**config.mk**
```make
export PLATFORM = ihp-sg13g2
export DESIGN_NAME = lsu_ctrl_pipe_flat
export DESIGN_NICKNAME = d
export VERILOG_FILES = /design/src/rtl/lsu_ctrl_pipe_pkg.sv /design/src/rtl/lsu_ctrl_pipe_if.sv /design/src/rtl/lsu_ctrl_pipe_stage.sv /design/src/rtl/lsu_ctrl_pipe.sv /design/src/flat_wrapper.sv
export SDC_FILE = /design/constraint.sdc
export NUM_CORES = 1
export LEC_CHECK = 0
export ABC_AREA = 1
export BUFFER_PORTS_ARGS = -buffer_cell sg13g2_buf_2
export CAP_MARGIN = 10
export CORE_MARGIN = 24
export CORE_UTILIZATION = 52
export DETAILED_ROUTE_END_ITERATION = 10
export PLACE_DENSITY = 0.82
export SLEW_MARGIN = 40
export SYNTH_ARGS = -nofsm -noshare
export SYNTH_HDL_FRONTEND = slang
export SYNTH_HIERARCHICAL = 1
export SYNTH_SLANG_ARGS = --single-unit
```
**constraint.sdc**
```tcl
create_clock -name clk -period 1.15 [get_ports clk]
set_input_delay 0.345 -clock clk [delete_from_list [all_inputs] [get_ports clk]]
set_output_delay 0.345 -clock clk [all_outputs]
set_load 0.02 [all_outputs]
```
**src/rtl/lsu_ctrl_pipe_pkg.sv**
```systemverilog
// Shared control-bundle types for the LSU EX->WB control pipeline.
// Latency: n/a. Backpressure: n/a.
package lsu_pkg;

    localparam int LSU_RD_W   = 5;
    localparam int LSU_SIZE_W = 2;

    typedef enum logic [LSU_SIZE_W-1:0] {
        LSU_SZ_B = 2'b00,
        LSU_SZ_H = 2'b01,
        LSU_SZ_W = 2'b10
    } lsu_size_e;

    typedef struct packed {
        logic                  is_load;
        logic                  zero_ext;
        logic                  is_nop;
        logic [LSU_SIZE_W-1:0] size;
        logic [LSU_RD_W-1:0]   rd;
    } lsu_ctrl_t;

    localparam lsu_ctrl_t LSU_CTRL_NOP = '{is_load: 1'b0, zero_ext: 1'b0, is_nop: 1'b1,
                                           size: '0, rd: '0};

    // A bubble carries no side information, so downstream never sees stale rd/size.
    function automatic lsu_ctrl_t lsu_canon(input logic is_load, input logic zero_ext,
                                            input logic is_nop, input logic [LSU_SIZE_W-1:0] size,
                                            input logic [LSU_RD_W-1:0] rd);
        lsu_ctrl_t r;
        r = LSU_CTRL_NOP;
        if (!is_nop) begin
            r.is_load  = is_load;
            r.zero_ext = zero_ext;
            r.is_nop   = 1'b0;
            r.size     = size;
            r.rd       = rd;
        end
        return r;
    endfunction

endpackage

```
**src/rtl/lsu_ctrl_pipe_if.sv**
```systemverilog
// Bundle of stall/flush, per-lane control inputs/outputs and the pend mask.
// Latency: n/a. Backpressure: stall from master holds the slave pipeline.
interface lsu_ctrl_pipe_if #(
    parameter int LANES  = 2,
    parameter int RD_W   = 5,
    parameter int SIZE_W = 2
`ifdef LSU_PIPE_PERF_EN
    , parameter int CNT_W = 32
`endif
);
    logic                     stall;
    logic                     flush;
    logic [LANES-1:0]         is_load_in;
    logic [LANES-1:0]         zero_ext_in;
    logic [LANES-1:0]         is_nop_in;
    logic [LANES*SIZE_W-1:0]  size_in;
    logic [LANES*RD_W-1:0]    rd_in;
    logic [LANES-1:0]         is_load_out;
    logic [LANES-1:0]         zero_ext_out;
    logic [LANES-1:0]         is_nop_out;
    logic [LANES*SIZE_W-1:0]  size_out;
    logic [LANES*RD_W-1:0]    rd_out;
    logic [2**RD_W-1:0]       load_pend_mask;
`ifdef LSU_PIPE_PERF_EN
    logic [CNT_W-1:0]         stall_cycles;
    logic [CNT_W-1:0]         loads_retired;

    modport master (output stall, flush, is_load_in, zero_ext_in, is_nop_in, size_in, rd_in,
                    input  is_load_out, zero_ext_out, is_nop_out, size_out, rd_out,
                           load_pend_mask, stall_cycles, loads_retired);
    modport slave  (input  stall, flush, is_load_in, zero_ext_in, is_nop_in, size_in, rd_in,
                    output is_load_out, zero_ext_out, is_nop_out, size_out, rd_out,
                           load_pend_mask, stall_cycles, loads_retired);
`else
    modport master (output stall, flush, is_load_in, zero_ext_in, is_nop_in, size_in, rd_in,
                    input  is_load_out, zero_ext_out, is_nop_out, size_out, rd_out,
                           load_pend_mask);
    modport slave  (input  stall, flush, is_load_in, zero_ext_in, is_nop_in, size_in, rd_in,
                    output is_load_out, zero_ext_out, is_nop_out, size_out, rd_out,
                           load_pend_mask);
`endif
endinterface

```
**src/rtl/lsu_ctrl_pipe_stage.sv**
```systemverilog
// One register stage of LANES control bundles; rst/flush load bubbles.
// Latency: 1 cycle. Backpressure: i_hold freezes contents (flush overrides).
module lsu_ctrl_stage
    import lsu_pkg::*;
#(
    parameter int LANES = 2
) (
    input  logic                   clk,
    input  logic                   rst,
    input  logic                   i_hold,
    input  logic                   i_flush,
    input  lsu_ctrl_t [LANES-1:0]  i_d,
    output lsu_ctrl_t [LANES-1:0]  o_q
);
    lsu_ctrl_t [LANES-1:0] r_q;

    always_ff @(posedge clk) begin
        if (rst || i_flush) begin
            r_q <= {LANES{LSU_CTRL_NOP}};
        end else if (!i_hold) begin
            r_q <= i_d;
        end
    end

    assign o_q = r_q;
endmodule

```
**src/rtl/lsu_ctrl_pipe.sv**
```systemverilog
// Multi-lane LSU EX->WB control pipeline with in-flight load rd mask; LSU_PIPE_PERF_EN adds counters.
// Latency: STAGES cycles. Backpressure: stall holds every stage, flush turns all stages into bubbles.
module lsu_ctrl_pipe
    import lsu_pkg::*;
#(
    parameter int LANES  = 2,
    parameter int STAGES = 1,
    parameter int RD_W   = 5,
    parameter int SIZE_W = 2
`ifdef LSU_PIPE_PERF_EN
    , parameter int CNT_W = 32
`endif
) (
    input  logic            clk,
    input  logic            rst,
    lsu_ctrl_pipe_if.slave  bus
);
    if (STAGES < 1) begin : g_bad_stages
        $error("lsu_ctrl_pipe: STAGES must be >= 1");
    end
    if (RD_W != LSU_RD_W || SIZE_W != LSU_SIZE_W) begin : g_bad_widths
        $error("lsu_ctrl_pipe: RD_W/SIZE_W must match lsu_pkg widths");
    end

    // w_pipe[0] is the canonicalised input, w_pipe[s+1] the output of stage s.
    lsu_ctrl_t [LANES-1:0] w_pipe [STAGES+1];
    lsu_ctrl_t [LANES-1:0] w_final;
    logic [2**RD_W-1:0]    w_mask;

    always_comb begin
        w_pipe[0] = '0;
        for (int l = 0; l < LANES; l++) begin
            w_pipe[0][l] = lsu_canon(bus.is_load_in[l], bus.zero_ext_in[l], bus.is_nop_in[l],
                                     bus.size_in[l*SIZE_W +: SIZE_W], bus.rd_in[l*RD_W +: RD_W]);
        end
    end

    for (genvar s = 0; s < STAGES; s++) begin : g_stage
        lsu_ctrl_stage #(.LANES(LANES)) u_stage (
            .clk     (clk),
            .rst     (rst),
            .i_hold  (bus.stall),
            .i_flush (bus.flush),
            .i_d     (w_pipe[s]),
            .o_q     (w_pipe[s+1])
        );
    end

    assign w_final = w_pipe[STAGES];

    always_comb begin
        bus.is_load_out  = '0;
        bus.zero_ext_out = '0;
        bus.is_nop_out   = '0;
        bus.size_out     = '0;
        bus.rd_out       = '0;
        for (int l = 0; l < LANES; l++) begin
            bus.is_load_out[l]                  = w_final[l].is_load;
            bus.zero_ext_out[l]                 = w_final[l].zero_ext;
            bus.is_nop_out[l]                   = w_final[l].is_nop;
            bus.size_out[l*SIZE_W +: SIZE_W]    = w_final[l].size;
            bus.rd_out[l*RD_W +: RD_W]          = w_final[l].rd;
        end
    end

    // Registered state only: x0 is never a hazard, duplicate rds simply merge.
    always_comb begin
        w_mask = '0;
        for (int s = 1; s <= STAGES; s++) begin
            for (int l = 0; l < LANES; l++) begin
                if (w_pipe[s][l].is_load && !w_pipe[s][l].is_nop && (w_pipe[s][l].rd != '0)) begin
                    w_mask[w_pipe[s][l].rd] = 1'b1;
                end
            end
        end
    end

    assign bus.load_pend_mask = w_mask;

`ifdef LSU_PIPE_PERF_EN
    localparam int NW = $clog2(LANES + 1);

    logic [CNT_W-1:0] r_stall_cycles;
    logic [CNT_W-1:0] r_loads_retired;
    logic [NW-1:0]    w_ret_n;
    logic [CNT_W:0]   w_ret_sum;
    logic             w_advance;

    assign w_advance = !bus.flush && !bus.stall;

    always_comb begin
        w_ret_n = '0;
        for (int l = 0; l < LANES; l++) begin
            if (w_final[l].is_load) begin
                w_ret_n = w_ret_n + 1'b1;
            end
        end
        w_ret_sum = {1'b0, r_loads_retired} + (CNT_W+1)'(w_ret_n);
    end

    always_ff @(posedge clk) begin
        if (rst) begin
            r_stall_cycles  <= '0;
            r_loads_retired <= '0;
        end else begin
            if (bus.stall && !bus.flush && (r_stall_cycles != '1)) begin
                r_stall_cycles <= r_stall_cycles + 1'b1;
            end
            if (w_advance) begin
                r_loads_retired <= w_ret_sum[CNT_W] ? '1 : w_ret_sum[CNT_W-1:0];
            end
        end
    end

    assign bus.stall_cycles  = r_stall_cycles;
    assign bus.loads_retired = r_loads_retired;
`endif
endmodule
```
**src/flat_wrapper.sv**
```systemverilog
// flat-port wrapper written by rule: the top's interface ports become plain ports
module lsu_ctrl_pipe_flat import lsu_pkg::*;
#(
    parameter int LANES  = 2,
    parameter int STAGES = 1,
    parameter int RD_W   = 5,
    parameter int SIZE_W = 2

)
  (clk, rst, bus_stall, bus_flush, bus_is_load_in, bus_zero_ext_in, bus_is_nop_in, bus_size_in, bus_rd_in, bus_is_load_out, bus_zero_ext_out, bus_is_nop_out, bus_size_out, bus_rd_out, bus_load_pend_mask);
  lsu_ctrl_pipe_if #(.LANES(LANES), .RD_W(RD_W), .SIZE_W(SIZE_W)) bus_i ();
  input  logic clk;
  input  logic rst;
  input wire logic [$bits(bus_i.stall)-1:0] bus_stall;
  input wire logic [$bits(bus_i.flush)-1:0] bus_flush;
  input wire logic [$bits(bus_i.is_load_in)-1:0] bus_is_load_in;
  input wire logic [$bits(bus_i.zero_ext_in)-1:0] bus_zero_ext_in;
  input wire logic [$bits(bus_i.is_nop_in)-1:0] bus_is_nop_in;
  input wire logic [$bits(bus_i.size_in)-1:0] bus_size_in;
  input wire logic [$bits(bus_i.rd_in)-1:0] bus_rd_in;
  output wire logic [$bits(bus_i.is_load_out)-1:0] bus_is_load_out;
  output wire logic [$bits(bus_i.zero_ext_out)-1:0] bus_zero_ext_out;
  output wire logic [$bits(bus_i.is_nop_out)-1:0] bus_is_nop_out;
  output wire logic [$bits(bus_i.size_out)-1:0] bus_size_out;
  output wire logic [$bits(bus_i.rd_out)-1:0] bus_rd_out;
  output wire logic [$bits(bus_i.load_pend_mask)-1:0] bus_load_pend_mask;
  assign bus_i.stall = bus_stall;
  assign bus_i.flush = bus_flush;
  assign bus_i.is_load_in = bus_is_load_in;
  assign bus_i.zero_ext_in = bus_zero_ext_in;
  assign bus_i.is_nop_in = bus_is_nop_in;
  assign bus_i.size_in = bus_size_in;
  assign bus_i.rd_in = bus_rd_in;
  assign bus_is_load_out = bus_i.is_load_out;
  assign bus_zero_ext_out = bus_i.zero_ext_out;
  assign bus_is_nop_out = bus_i.is_nop_out;
  assign bus_size_out = bus_i.size_out;
  assign bus_rd_out = bus_i.rd_out;
  assign bus_load_pend_mask = bus_i.load_pend_mask;
  lsu_ctrl_pipe #(.LANES(LANES), .STAGES(STAGES), .RD_W(RD_W), .SIZE_W(SIZE_W)) u_core (.clk(clk), .rst(rst), .bus(bus_i));
endmodule
```
==> metrics, run 1 <==
Non-Filler Instances=451; Clk network pwr share=0.197; Hold Crit Class=reg -> reg; Max Cap Viol=0; area share of the largest cell type after synthesis=0.290; CTS Buf Count=5; initial DRC count=174; depth of the most critical reg-to-reg path=6; top cells by area, synth=dfrbpq_1 (29%), nand2_1 (26%), nor2b_2 (7.5%); Fin. Hold Viols=0; crit-path leading delay family=simple AND/OR/NAND/NOR gates; worst skew pair latency=0.19 ns; Slew Viols, Final=0; hpwl dp=6970 um; Total GRT Usage=0.0717; cells along the critical path=inv_2, nor3_2, nand3_1, nand2_1, buf_2; Die Ht=129 um; Synth Register Bits=20; pins over their fanout limit=0; DR vias=2,347; Worst Path Max Fanout=7; count leader, synth=nand2_1; maximum number of pins on one net before global-route repair=9; total gr overflow=0; failing checks=negative setup slack; Metal3 WL=4010 um; Critical Path End Type=output pin; wire length on Metal4=881 um; DRC=0; register area share after synthesis=0.290; width of the die=129 um; WS Path Type=reg -> out; starting density of the core=0.555; Final GP Congestion=0.525; Placed Cells=417; Max Used Layer=Metal5; hold buffer count at cts=0; n_taps=0; CP max stage delay=0.24 ns; clk sinks=20; Worst slew margin=0.909; final WL=10,300 um; Mapped Cells=308; RSZ-0062 raised after global routing=true; wire length on Metal2=5360 um; number of flip-flops in the largest register=20; net load switching power=321 uW; die area=16,500 um^2; routed vias/inst=5.20; share of layout cells above drive strength 1=0.523; Slew @ Worst Pin=0.227 ns; vias in the first global route=2,090; sequential power share=0.621; worst setup margin=-0.210 ns; WP data arrival=1.02 ns; logic gate share of total power=0.183; # diodes=0; WP depth=5; clk root buf=buf_4; Tmin final=1.36 ns; Buf+Inv Stages, Crit Path=2; Hold Path Stages=4; global-route wire length before repair=13,200 um; post-layout util=0.865; IO Port Bufs=74; fmax=735 MHz; ys flop type=dfrbpq_1; Max VDD drop=0.00362 V; post-detailed-route wirelength per cell=22.7 um; Yosys top cell by area=dfrbpq_1; CTS max path bufs=2; Required @ worst endpoint=0.81 ns; Startpoint Class=register; Setup Viol. Count Final=31; syn avg cell area=11.0 um^2; Leak Pwr=0.108 uW; mapped cell area=3380 um^2; H-Tree Depth=2; Final nets=477; Rows=20; status=complete, but fails checks; post-synthesis cell type count=19; DR pass1 iterations=4; top cells by count, synth=nand2_1 (120), inv_1 (45), nand3_1 (23); Pwr per Cell Area=302 nW/um^2; CTS tree=done; total negative slack=-4.72 ns; Layout area overhead=55.9%; Worst-path clk slew=0.04 ns; IO Pins=76; Max Clock Skew=0 ns; post-route ant nets=0; cell internal pwr=1270 uW; slowest library cell on the worst path=dfrbpq_2; Tcrit/Tclk final=1.18; Net Sw Frac=0.202; Core Area=6100 um^2; initial antenna violation count=0; Yosys warnings=5
-- placed cells by master (no fill, tap or decap), drive strengths merged --
cell / netlist / layout
nand2: 139 / 139
buf: 10 / 134
inv: 50 / 50
nor2b: 42 / 42
nand3: 23 / 23
tiehi: 1 / 20
dfrbpq: 20 / 20
nor2: 13 / 13
nor3: 5 / 5
nand2b: 4 / 4
tielo: 1 / 1
-- power groups by stage --
stage / Sequential [uW] / Combinational [uW] / Clock (uW)
2_1_floorplan: 1000 / 167 / 0
3_3_place_gp: 988 / 245 / 0
3_5_place_dp: 989 / 252 / 0
4_1_cts: 985 / 271 / 327
5_1_grt: 989 / 316 / 345
6_report: 987 / 290 / 313
-- metal layers --
metal,global-route usage,vias up
Metal1,-,1181
Metal2,0.193,1012
Metal3,0.102,151
Metal4,0.00315,3
Metal5,0,-
-- layout make-up --
cell class / count / area, um^2
clock buffers: 5 / 72.6
fillers: 224 / 824
inverters: 50 / 292
multi-input cells: 226 / 2200
flip-flops and latches: 20 / 1010
tie cells: 21 / 152
repair buffers: 129 / 1550
-- per-stage QoR --
stage / total power [uW] / setup WS [ns] / hold WS, ns / instance area [um^2]
6_report: 1590 / -0.210 / 0.353 / 5270
5_1_grt: 1650 / -0.263 / 0.377 / 5270
4_1_cts: 1580 / -0.136 / 0.354 / 4770
3_5_place_dp: 1240 / -0.0108 / 0.342 / 4230
3_3_place_gp: 1230 / 0.0261 / 0.328 / 4220
2_1_floorplan: 1170 / 0.0702 / 0.369 / 3520
-- path summary, 6_finish.rpt --
path / start / endpoint / slack [ns]
worst max-delay path: u_core/g_stage[0].u_stage/o_q[14] / bus_load_pend_mask[16] / -0.21
worst min-delay path: u_core/g_stage[0].u_stage/o_q[5] / u_core/g_stage[0].u_stage/o_q[5] / 0.35
worst max register to register: u_core/g_stage[0].u_stage/o_q[12] / u_core/g_stage[0].u_stage/o_q[12] / 0.40
worst min register to register: u_core/g_stage[0].u_stage/o_q[5] / u_core/g_stage[0].u_stage/o_q[5] / 0.35
-- timing repair --
action                     4_1_cts  5_1_grt
setup endpoints to repair       31       31
pin swaps                       29       19
gates resized for setup         62       59
setup buffers                   13       16
-- worst register-to-register path: cells and delay by family (launching register included) --
kind | cells | stage delay (ns)
buf+inv | 3 | 0.26
flops | 1 | 0.22
simple gates | 3 | 0.14
-- kinds of logic (layout without fill, tap and decap cells) --
group,count (synthesis),in the layout,synth area share
buf+inv,60,184,0.129
flops,20,20,0.290
simple gates,226,226,0.577
other cells,2,21,0.00429
Note: power is estimated with default switching activity, not from simulation.
==> inputs of run 2 (changes only) <==
Clock period 1.15 ns to 1.3 ns, I/O delays scaled along.
==> run 2 against run 1 <==
Net effect:
- the run still ends with negative setup slack unresolved
- count of clock-buffer cells in the layout is the same
- first-iteration DRC count is 6.9% lower
- non-clock buffer count is 15 lower
- power fell by 13%
- wire length down 15%
- setup slack better by 0.15 ns
- clock power is 13% lower
- sequential power down 12%
- largest power group unchanged
- highest routed layer unchanged
- critical endpoint is now bus_load_pend_mask[8]
- clock skew unchanged
- critical path depth up 1
- design area shrank 10%
- sequential share of layout area up 2.2 points
==> metrics, run 2 (synthesis gave the netlist of run 1 again) <==
total negative slack=-0.619 ns (+4.10 ns); share of layout cells above drive strength 1=0.436 (-0.0875); Fin. Hold Viols=0 (unchanged); Non-Filler Instances=436 (-3.3%); wire length on Metal4=556 um (-37%); die area=16,500 um^2 (unchanged); Required @ worst endpoint=0.91 ns (+0.10 ns); vias in the first global route=2,038 (-2.5%); Placed Cells=407 (-2.4%); Total GRT Usage=0.0700 (-0.00168); slowest library cell on the worst path=dfrbpq_2; Max Cap Viol=0 (unchanged); Startpoint Class=register; Total Power=1390 uW (-13%); commonest non-fill, non-tap cell in the layout=nand2_1; pins over their fanout limit=0 (unchanged); Setup Viol. Count Final=26 (-16%); post-layout util=0.775 (-0.0899); worst setup margin=-0.0580 ns (+0.152 ns); IO Pins=76 (unchanged); fmax=736 MHz; DRC=0 (unchanged); Tcrit/Tclk final=1.04; Max VDD drop=0.00762 V (+110%); worst skew pair latency=0.18 ns (about the same); Pwr per Cell Area=293 nW/um^2 (-2.7%); Rows=20 (unchanged); n_taps=0 (unchanged); total gr overflow=0 (unchanged); H-Tree Depth=2 (unchanged); Worst slew margin=0.921 (+0.0118); Core Area=6100 um^2 (unchanged); Placement Setup Slack=0.0280 ns (+0.0388 ns); CTS max path bufs=2 (unchanged); CTS Buf Count=5 (unchanged); maximum number of pins on one net before global-route repair=9 (unchanged); DR pass1 iterations=4 (unchanged); Final nets=462 (-3.1%); CTS tree=done; Worst-path clk slew=0.04 ns (about the same); clk sinks=20 (unchanged); Critical Path End Type=output pin; Slew Viols, Final=0 (unchanged); status=complete, but fails checks; final WL=8750 um (-15%); initial antenna violation count=0 (unchanged); width of the die=129 um (unchanged); cells along the critical path=inv_2, nand2_2, nor2_2, nand3_1, nand2_1, buf_2; clk root buf=buf_4; Tmin final=1.36 ns; Final GP Congestion=0.534 (+1.8%); IO Port Bufs=74 (unchanged); Max Clock Skew=0 ns (unchanged); DR vias=2,172 (-7.5%); wire length on Metal2=4510 um (-16%); Hold Crit Class=reg -> reg; starting density of the core=0.555 (unchanged); post-route ant nets=0 (unchanged); routed vias/inst=4.98 (-4.3%); WS Path Type=reg -> out; Worst Path Max Fanout=6 (-1); failing checks=negative setup slack; Die Ht=129 um (unchanged); number of flip-flops in the largest register=20 (unchanged); Slew @ Worst Pin=0.197 ns (-0.0296 ns); post-detailed-route wirelength per cell=20.1 um (-12%); # diodes=0 (unchanged); crit-path leading delay family=simple AND/OR/NAND/NOR gates; Metal3 WL=3670 um (-8.5%); Leak Pwr=0.117 uW (+8.0%); CP max stage delay=0.19 ns (-0.05 ns); RSZ-0062 raised after global routing=true; most frequent cells in the layout=nand2_1 (101), buf_2 (74), inv_1 (41), nand2_2 (38), buf_1 (28); global-route wire length before repair=12,900 um (-2.0%); initial DRC count=162 (-6.9%); Buf+Inv Stages, Crit Path=2 (unchanged); WP data arrival=0.97 ns (-0.05 ns); Layout area overhead=39.7%; hpwl dp=6770 um (-2.8%)
[run 2: changes by cell type in the layout (fill, tap and decap cells not counted), moves of 2 or more]
cell | before | now
nand2_1 | 68 | 101
inv_1 | 39 | 41
buf_2 | 62 | 74
buf_8 | 30 | 10
inv_2 | 11 | 9
buf_1 | 36 | 28
nand2_2 | 71 | 38
[run 2: final timing paths]
path | startpoint | end | slack [ns] | cells after the start
hold reg to reg | u_core/g_stage[0].u_stage/o_q[6] | u_core/g_stage[0].u_stage/o_q[6] | 0.35 | 4
hold / removal | u_core/g_stage[0].u_stage/o_q[6] | u_core/g_stage[0].u_stage/o_q[6] | 0.35 | 4
setup / recovery | u_core/g_stage[0].u_stage/o_q[17] | bus_load_pend_mask[8] | -0.06 | 6
setup reg to reg | u_core/g_stage[0].u_stage/o_q[13] | u_core/g_stage[0].u_stage/o_q[13] | 0.70 | 5
[run 2: worst register-to-register path, delay by kind of cell, from the launching register on]
family	cells	stage delay (ns)
AND/OR/NAND/NOR	3	0.13
flip-flops	1	0.23
buffers and inverters	2	0.12
[run 2: routing by layer]
metal   up-vias  share of wire  GRT usage
Metal1     1152              -          -
Metal2      913           0.52      0.187
Metal3      105           0.42      0.102
Metal4        2          0.064    0.00115
Metal5        -         0.0021          0
[run 2: what timing repair did]
item | CTS | global route
resized for setup | 34 | 20
setup buffers | 16 | 8
pin swaps | 26 | 14
setup endpoints to repair | 31 | 31
hold buffers | 0 | 0
[run 2: where the power goes]
| part | internal (uW) | switching (uW) |
|---|---|---|
| logic | 118 | 125 |
| clock network | 141 | 130 |
| registers | 857 | 15.2 |
[run 2: area by class of cell]
| type | count | area [um^2] |
|---|---|---|
| clock buffer | 5 | 72.6 |
| fill | 304 | 1370 |
| inverter | 50 | 288 |
| multi-input combinational | 226 | 2070 |
| sequential | 20 | 1000 |
| tie | 21 | 152 |
| timing repair buffer | 114 | 1140 |
[run 2: stage by stage]
step | instance area [um^2] | hold WS (ns)
2_1_floorplan | 3520 | 0.369
3_3_place_gp | 4170 | 0.326
3_5_place_dp | 4170 | 0.342
4_1_cts | 4540 | 0.354
5_1_grt | 4720 | 0.379
6_report | 4720 | 0.349
